==> config.mk <==
export PLATFORM = asap7
export DESIGN_NAME = msg_rom_streamer_flat
export DESIGN_NICKNAME = d
export VERILOG_FILES = /design/src/rtl/msg_rom_streamer_if.sv /design/src/rtl/msg_rom_streamer.sv /design/src/flat_wrapper.sv
export SDC_FILE = /design/constraint.sdc
export NUM_CORES = 1
export LEC_CHECK = 0
export BUFFER_PORTS_ARGS = -buffer_cell BUFx4_ASAP7_75t_R
export CORE_AREA = 3 3 7.1 7.3
export CORNER = BC
export DETAILED_ROUTE_END_ITERATION = 8
export DIE_AREA = 0 0 10.1 10.3
export PLACE_DENSITY = 0.81
export SYNTH_ARGS = -nofsm -noshare
export SYNTH_HDL_FRONTEND = slang
export SYNTH_SLANG_ARGS = --single-unit
export TNS_END_PERCENT = 100
==> constraint.sdc <==
# times in ps, capacitances in fF
create_clock -name clk -period 215 [get_ports clk]
set_input_delay 10.75 -clock clk [delete_from_list [all_inputs] [get_ports clk]]
set_output_delay 10.75 -clock clk [all_outputs]
set_load 2 [all_outputs]
==> src/rtl/msg_rom_streamer_if.sv <==
// Valid/ready character stream between msg_rom_streamer (master) and a character sink (slave).
interface msg_rom_streamer_if;
    logic [7:0] out_data;
    logic       out_valid;
    logic       out_ready;

    modport master (
        output out_data,
        output out_valid,
        input  out_ready
    );

    modport slave (
        input  out_data,
        input  out_valid,
        output out_ready
    );
endinterface

==> src/rtl/msg_rom_streamer.sv <==
// Message ROM with a sequencer streaming one character per accepted beat, plus a random-access port.
// Optional NUL terminator beat after a non-looping stream is enabled by defining MSG_NUL_TERM_EN.
module msg_rom_streamer #(
    parameter int unsigned          MSG_LEN = 7,
    parameter int unsigned          ADDR_W  = 4,
    parameter logic [MSG_LEN*8-1:0] MSG     = "STUDENT",
    parameter bit                   LOOP    = 1'b0
) (
    input  logic              clk,
    input  logic              reset,
    input  logic              start,
    input  logic              abort,
    output logic              busy,
    output logic              done,
    input  logic [ADDR_W-1:0] rd_addr,
    output logic [7:0]        rd_data,
    msg_rom_streamer_if.master bus
);

`ifdef MSG_NUL_TERM_EN
    typedef enum logic [1:0] {StIdle, StStream, StTerm, StDone} state_e;
`else
    typedef enum logic [1:0] {StIdle, StStream, StDone} state_e;
`endif

    localparam logic [ADDR_W-1:0] LastIdx = ADDR_W'(MSG_LEN - 1);

    // Character 0 is the most significant byte; out-of-range addresses read as NUL.
    function automatic logic [7:0] char_at(input logic [ADDR_W-1:0] addr);
        logic [7:0] c;
        c = 8'h00;
        for (int unsigned i = 0; i < MSG_LEN; i++) begin
            if (addr == ADDR_W'(i)) begin
                c = MSG[(MSG_LEN - 1 - i) * 8 +: 8];
            end
        end
        return c;
    endfunction

    state_e            state_q, state_d;
    logic [ADDR_W-1:0] idx_q, idx_d;
    logic [7:0]        data_q, data_d;
    logic [ADDR_W-1:0] idx_inc;
    logic              accept;

    assign idx_inc = idx_q + ADDR_W'(1);
    assign accept  = bus.out_valid && bus.out_ready;
    assign rd_data = char_at(rd_addr);

    always_ff @(posedge clk) begin
        if (reset) begin
            state_q <= StIdle;
            idx_q   <= '0;
            data_q  <= 8'h00;
        end else begin
            state_q <= state_d;
            idx_q   <= idx_d;
            data_q  <= data_d;
        end
    end

    always_comb begin
        state_d = state_q;
        idx_d   = idx_q;
        data_d  = data_q;
        case (state_q)
            StIdle: begin
                if (start) begin
                    state_d = StStream;
                    idx_d   = '0;
                    data_d  = char_at('0);
                end
            end
            StStream: begin
                // Abort wins over both the wrap and the terminator entry.
                if (abort) begin
                    state_d = StDone;
                    data_d  = 8'h00;
                end else if (accept) begin
                    if (idx_q == LastIdx) begin
                        if (LOOP) begin
                            idx_d  = '0;
                            data_d = char_at('0);
                        end else begin
`ifdef MSG_NUL_TERM_EN
                            state_d = StTerm;
`else
                            state_d = StDone;
`endif
                            data_d  = 8'h00;
                        end
                    end else begin
                        idx_d  = idx_inc;
                        data_d = char_at(idx_inc);
                    end
                end
            end
`ifdef MSG_NUL_TERM_EN
            StTerm: begin
                if (abort || accept) begin
                    state_d = StDone;
                end
            end
`endif
            StDone: begin
                state_d = StIdle;
            end
            default: begin
                state_d = StIdle;
            end
        endcase
    end

    always_comb begin
        bus.out_valid = 1'b0;
        busy          = 1'b0;
        done          = 1'b0;
        case (state_q)
            StStream: begin
                bus.out_valid = 1'b1;
                busy          = 1'b1;
            end
`ifdef MSG_NUL_TERM_EN
            StTerm: begin
                bus.out_valid = 1'b1;
                busy          = 1'b1;
            end
`endif
            StDone: begin
                done = 1'b1;
            end
            default: begin
            end
        endcase
        bus.out_data = data_q;
    end

endmodule
==> src/flat_wrapper.sv <==
// flat-port wrapper written by rule: the top's interface ports become plain ports
module msg_rom_streamer_flat 
#(
    parameter int unsigned          MSG_LEN = 7,
    parameter int unsigned          ADDR_W  = 4,
    parameter logic [MSG_LEN*8-1:0] MSG     = "       ",
    parameter bit                   LOOP    = 1'b0
)
  (clk, reset, start, abort, busy, done, rd_addr, rd_data, bus_out_data, bus_out_valid, bus_out_ready);
  msg_rom_streamer_if bus_i ();
  input  logic clk;
  input  logic reset;
  input  logic start;
  input  logic abort;
  output logic busy;
  output logic done;
  input  logic [ADDR_W-1:0] rd_addr;
  output logic [7:0] rd_data;
  output wire logic [$bits(bus_i.out_data)-1:0] bus_out_data;
  output wire logic [$bits(bus_i.out_valid)-1:0] bus_out_valid;
  input wire logic [$bits(bus_i.out_ready)-1:0] bus_out_ready;
  assign bus_out_data = bus_i.out_data;
  assign bus_out_valid = bus_i.out_valid;
  assign bus_i.out_ready = bus_out_ready;
  msg_rom_streamer #(.MSG_LEN(MSG_LEN), .ADDR_W(ADDR_W), .MSG(MSG), .LOOP(LOOP)) u_core (.clk(clk), .reset(reset), .start(start), .abort(abort), .busy(busy), .done(done), .rd_addr(rd_addr), .rd_data(rd_data), .bus(bus_i));
endmodule
==> metrics, run 1 <==
Worst setup EP type flip-flop; top_reg_cell synth DFFHQNx1; setup tns final 0 ps; Synth Warn # 1; Skew-Pair Late Insertion Delay 28 ps; final net count 96; total number of vias 615; ys async rst share 0%; clock tree buffer depth 2; vias per cell 5.302; first-pass GRT wire length 297 um; Ports 28; area grow syn2layout 22.05%; Critical Path Sink u_core.idx_q[0]$_SDFFE_PP0P_; GP Congestion 0.4565; min-delay src reset; CP max stage delay 55 ps; vias in the first global route 577; Site Rows 15; Syn Std Cell Area 7.932 um^2; CP cell instances NOR2x1 > OA211x2 > OR3x1 > AOI21x1; Die Y-Extent 10.30 um; status finished clean; crit path kind flip-flop to flip-flop; Critical path origin u_core.state_q[0]$_SDFFE_PP0P_; Reg area 2.041 um^2; # clock sinks 7; post-synthesis cell type count 22; drt pass-1 iters 2; synth top area cells DFFHQNx1 26%, BUFx2 14%, NOR2x1 7.7%; Setup violations, final 0; Arrival @ worst endpoint 178 ps; 1st-iter DRT viols 29; Remaining DRCs 0; FMAX 6.266 GHz; Worst R2R Setup Slack 55 ps; M4 routed WL 27 um; Die Width 10.10 um; number of stages on the worst setup path 4; post-synth top area cell DFFHQNx1; Worst Hold Class primary input to flip-flop; IO Port Bufs 13; WP data required 234 ps; GRT Resource Usage Total 2.370%; ANT cells 0; CTS buffer count 3; Die ar. 104.0 um^2; Wirelength per Cell 1.767 um; worst vdd ir 0.003537 V; Reg-to-Reg Start u_core.state_q[0]$_SDFFE_PP0P_; RSZ-0062 raised after global routing no; fin. max-slew vios 0; Yosys reg bits 7; clk slew on worst S/H paths 13 ps; syn_area_per_cell 0.1102 um^2; DR WL M3 86 um; clock root buffer BUFx2; Initial Utilization 48.36%; worst reg-to-reg path cell count 4; Worst path slowest cell DFFHQNx1; Power Dens Cells 14190 mW/mm^2; routed wire length 205 um; H-Tree Depth 1; post-route ant nets 0; Static Leak 5.178 nW; worst slew pin tran 53.44 ps; sequential fraction of the synthesis area 25.74%; skew final 2.218 ps; total power 0.0001374 W; layout cell share with drive strength beyond 1 36.05%; Core Box Area 16.40 um^2; Worst Setup Start Kind flip-flop; max cap viols 0; final worst path period share 74.23%; cell with the most instances after synthesis BUFx2; Worst Path Buf+Inv 0; Mapped Cells 72; reg2reg end u_core.idx_q[0]$_SDFFE_PP0P_; Post-DP HPWL 178.2 um; Slew headroom 83.30%; # resized after CTS 0; multi-input logic area 4.155 um^2; CTS tree built; CP Max Fanout 8; fillers 98; cell family with most CP delay flip-flops; M2 wire length 62 um; Synth top cells by count 15 x BUFx2, 7 x DFFHQNx1, 7 x INVx1, 7 x NOR2x1; GRT overflow 0; pin count of the biggest net entering global routing 9; top-area cell type share of the netlist area 25.74%; final hold viol count 0; fin crit period 159.6 ps
report_power, final:
part           switching, W  total [W]  internal, W  leakage (nW)
Combinational     0.0000181  0.0000365    0.0000185          3.86
Sequential       0.00000374  0.0000565    0.0000527          1.14
Clock             0.0000198  0.0000444    0.0000245         0.174
through the flow:
stage / hold WS [ps] / setup WS (ps) / area [um^2] / std cells / utilization, %
after floorplan: 5.484 / 69.11 / 8.500 / 85 / -
after global placement: 26.00 / 56.25 / 9.317 / 111 / 56.80
after detailed placement: 26.07 / 54.85 / 9.317 / 111 / 56.80
after CTS: 7.396 / 56.65 / 9.681 / 116 / 59.02
after global routing: 7.465 / 51.89 / 9.681 / 116 / 59.02
final: 7.653 / 55.41 / 9.681 / 116 / 59.02
flip-flops by register name, summed over array words and instances, names as in the netlist:
name	flops
u_core.state_q	2
u_core.idx_q	4
u_core.bus.out_data	1
routing by layer:
metal  GRT usage, %  up-vias  part of all wire (%)
M2            3.916      307                    30
M7                0        -                     0
M6                0        0                     0
M4            1.572       20                    13
M1                -      240                     -
M3            3.943       48                    42
M5            2.432        0                    14
logic make-up after synthesis:
family / Yosys count / share of synthesized area (%)
AND/OR/NAND/NOR: 25 / 28.31
buffers and inverters: 24 / 21.32
AO/OA/AOI/OAI: 15 / 24.08
flip-flops: 7 / 25.74
other: 1 / 0.5515
layout by cell type (no fill, tap or decap), types with 3 or more instances in the layout:
cell / instances
TIELOx1: 14
BUFx4: 13
INVx1: 7
NOR2x1: 7
DFFHQNx1: 7
BUFx2: 5
AND2x2: 4
OR3x1: 4
AND3x1: 3
OA211x2: 3
worst min-delay path by stage:
stage	to	slack (ps)	depth (start not counted)
2_1_floorplan	u_core.idx_q[0]$_SDFFE_PP0P_	5	1
3_3_place_gp	u_core.idx_q[0]$_SDFFE_PP0P_	26	2
3_5_place_dp	u_core.idx_q[2]$_SDFFE_PP0P_	26	2
4_1_cts	u_core.idx_q[2]$_SDFFE_PP0P_	7	3
5_1_grt	u_core.idx_q[2]$_SDFFE_PP0P_	7	3
6_report	u_core.idx_q[2]$_SDFFE_PP0P_	8	3
worst min-delay path: stages:
cell and delay (ps):
BUFx2 10, BUFx4 19, AOI21x1 6
final cells by class:
type | instances | area share, %
well taps | 30 | 9.036
flip-flops and latches | 7 | 21.08
tie cells | 14 | 6.325
multi-input cells | 40 | 42.92
inverters | 7 | 3.163
clock buffers | 4 | 3.012
repair buffers | 14 | 14.46
what timing repair did:
action / in CTS / in global routing
setup buffers: 0 / 0
hold buffers: 1 / 0
hold endpoints to repair: 3 / 0
(Power assumes the default switching activity.)
==> inputs of run 2 (changes only) <==
--- a/config.mk
+++ b/config.mk
@@ -5,12 +5,13 @@
 export SDC_FILE = /design/constraint.sdc
 export NUM_CORES = 1
 export LEC_CHECK = 0
+export ABC_AREA = 1
 export BUFFER_PORTS_ARGS = -buffer_cell BUFx4_ASAP7_75t_R
-export CORE_AREA = 3 3 7.1 7.3
+export CORE_MARGIN = 3
+export CORE_UTILIZATION = 50
 export CORNER = BC
 export DETAILED_ROUTE_END_ITERATION = 8
-export DIE_AREA = 0 0 10.1 10.3
-export PLACE_DENSITY = 0.81
+export PLACE_DENSITY = 0.8
 export SYNTH_ARGS = -nofsm -noshare
 export SYNTH_HDL_FRONTEND = slang
 export SYNTH_SLANG_ARGS = --single-unit
==> constraint.sdc (replaced) <==
# times in ps, capacitances in fF
create_clock -name clk -period 155 [get_ports clk]
set_input_delay 7.75 -clock clk [delete_from_list [all_inputs] [get_ports clk]]
set_output_delay 7.75 -clock clk [all_outputs]
set_load 2 [all_outputs]
==> run 2 against run 1 <==
Compared with the run above:
- critical path depth down 1
- cell area up 31%
- power up 78%
- global-route usage up 0.36 points
- count of clock-buffer cells in the layout unchanged
- via count up 12%
- clock power up 41%
- routed wire length up 18%
- sequential cell count unchanged
- sequential power up 48%
- non-clock buffer count up 9
- critical path type is now flip-flop to primary output
- largest cell class unchanged
==> metrics, run 2 <==
post-synth top area cell DFFHQNx1; sequential fraction of the synthesis area 20.29%; skew final 1.941 ps; Most flops, register u_core.idx_q; worst vdd ir 0.005637 V; CP Max Fanout 5; area grow syn2layout 25.94%; status finished clean; Worst setup EP type primary output; first-pass GRT wire length 360 um; clock tree buffer depth 2; IO Port Bufs 13; worst slew pin tran 40.52 ps; Slew headroom 87.34%; Worst Hold Class primary input to flip-flop; CTS tree built; max cap viols 0; Post-DP HPWL 216.1 um; # clock sinks 7; Die Width 10.49 um; GRT overflow 0; ANT cells 0; 1st-iter DRT viols 6; Worst path slowest cell DFFHQNx2; pin count of the biggest net entering global routing 6; Wirelength per Cell 1.681 um; Setup violations, final 0; Syn Std Cell Area 10.06 um^2; Worst Path Buf+Inv 2; cell family with most CP delay flip-flops; total number of vias 691; layout cell share with drive strength beyond 1 37.72%; cell with the most instances after synthesis BUFx2; Reg area 2.056 um^2; Synth Warn # 1; vias per cell 4.799; final net count 124; Arrival @ worst endpoint 143 ps; final hold viol count 0; Final Instance Area 12.67 um^2; multi-input logic area 5.963 um^2; fin crit period 151.1 ps; most common cell after layout, fill and taps aside TIELOx1; Site Rows 15; synth top area cells DFFHQNx1 20%, BUFx2 11%, NOR2x1 9.6%; Initial Utilization 56.10%; Remaining DRCs 0; highest-count cells in the layout ignoring fill and taps 14 x TIELOx1, 13 x BUFx4, 11 x NOR2x1; WP data required 147 ps; crit path kind flip-flop to primary output; fillers 103; Core Box Area 17.93 um^2; Largest register FFs 4; FMAX 6.616 GHz; Skew-Pair Late Insertion Delay 29 ps; fin. max-slew vios 0; CP max stage delay 53 ps; ys async rst share 0%; vias in the first global route 748; post-synthesis cell type count 20; Worst Setup Start Kind flip-flop; top-area cell type share of the netlist area 20.29%; Synth top cells by count 15 x BUFx2, 11 x NOR2x1, 8 x AOI21x1, 8 x INVx1; routed wire length 242 um; CTS buffer count 3; Placed Area 12.29 um^2; Ports 28; setup tns final 0 ps; CP cell instances BUFx3 > NOR2x1 > BUFx4; clock root buffer BUFx2; Die ar. 109.9 um^2; Mapped Cells 91; post-route ant nets 0; final worst path period share 97.51%; Power Dens Cells 19280 mW/mm^2; RSZ-0062 raised after global routing no; GP Congestion 0.4804; H-Tree Depth 1; Die Y-Extent 10.49 um; syn_area_per_cell 0.1105 um^2; Static Leak 7.468 nW; drt pass-1 iters 2; GRT Resource Usage Total 2.735%; Yosys reg bits 7; top_reg_cell synth DFFHQNx1; clk slew on worst S/H paths 13 ps
-- run 2: cell types whose count changed in the layout (fill, tap and decap cells not counted), sizes merged, moves of 2 or more --
cell,previous run,this run
NAND3,0,3
AND2,4,2
NOR3,0,4
INV,7,13
AOI211,2,0
NAND2,2,10
AND4,2,0
OA211,3,0
AOI21,2,8
OAI21,2,7
OR3,4,0
OR2,2,0
NOR2,7,14
BUF,18,27
-- run 2: worst register-to-register path: stages (launching register included) --
cell and delay (ps):
DFFHQNx2 53, NAND2x2 18, NOR2x2 13, AOI21x1 17, NAND2x1 12, AND2x2 20
NOR2x2 7
-- run 2: final cells by class --
class,instances,share of cell area [%]
Multi-Input combinational cell,53,47.07
Timing Repair Buffer,23,17.26
Sequential cell,7,16.23
Tap cell,30,6.904
Inverter,13,5.409
Tie cell,14,4.833
Clock buffer,4,2.301
-- run 2: path summary, 6_finish.rpt --
check,depth (start not counted),start,slack (ps),endpoint
worst min-delay path,3,reset,3,u_core.idx_q[2]$_SDFFE_PP0P_
worst max-delay path,3,u_core.state_q[0]$_SDFFE_PP0P_,4,busy
worst max register to register,6,u_core.state_q[0]$_SDFFE_PP0P_,8,u_core.bus.out_data[5]$_SDFFE_PP0P_
worst min register to register,2,u_core.bus.out_data[5]$_SDFFE_PP0P_,50,u_core.bus.out_data[5]$_SDFFE_PP0P_
-- run 2: what timing repair did --
item	CTS	global route
gates resized for setup	0	1
setup buffers	0	0
hold buffers	1	0
setup endpoints to repair	0	2
hold endpoints to repair	3	0
-- run 2: per-stage QoR --
step	util [%]	cells	worst slack, ps	hold WS [ps]	total power, W
6_report	70.65	144	3.860	3.483	0.0002443
3_5_place_dp	68.54	139	4.055	23.81	0.0001824
4_1_cts	70.57	144	2.210	3.808	0.0002428
5_1_grt	70.65	144	0.3948	2.871	0.0002523
3_3_place_gp	68.54	139	6.232	23.47	0.0001818
2_1_floorplan	-	104	0.8869	2.484	0.0001640
-- run 2: logic make-up after synthesis --
group           share of synthesized area, %
other cells                           0.4348
flops                                  20.29
buf+inv                                20.00
simple gates                           38.99
compound gates                         20.29
-- run 2: layer usage --
| metal | track usage (%) | up-vias | routed length [um] |
|---|---|---|---|
| M1 | - | 300 | - |
| M2 | 5.130 | 329 | 85 |
| M3 | 4.802 | 44 | 100 |
| M4 | 2.358 | 18 | 39 |
| M5 | 1.244 | 0 | 16 |
| M6 | 0 | 0 | 0 |
| M7 | 0 | - | 0 |
-- run 2: power breakdown --
part | internal, W | switching [W] | leakage, nW
clock network | 0.0000340 | 0.0000286 | 0.174
logic | 0.0000406 | 0.0000574 | 6.12
registers | 0.0000764 | 0.00000719 | 1.18
total | 0.000151 | 0.0000933 | 7.47
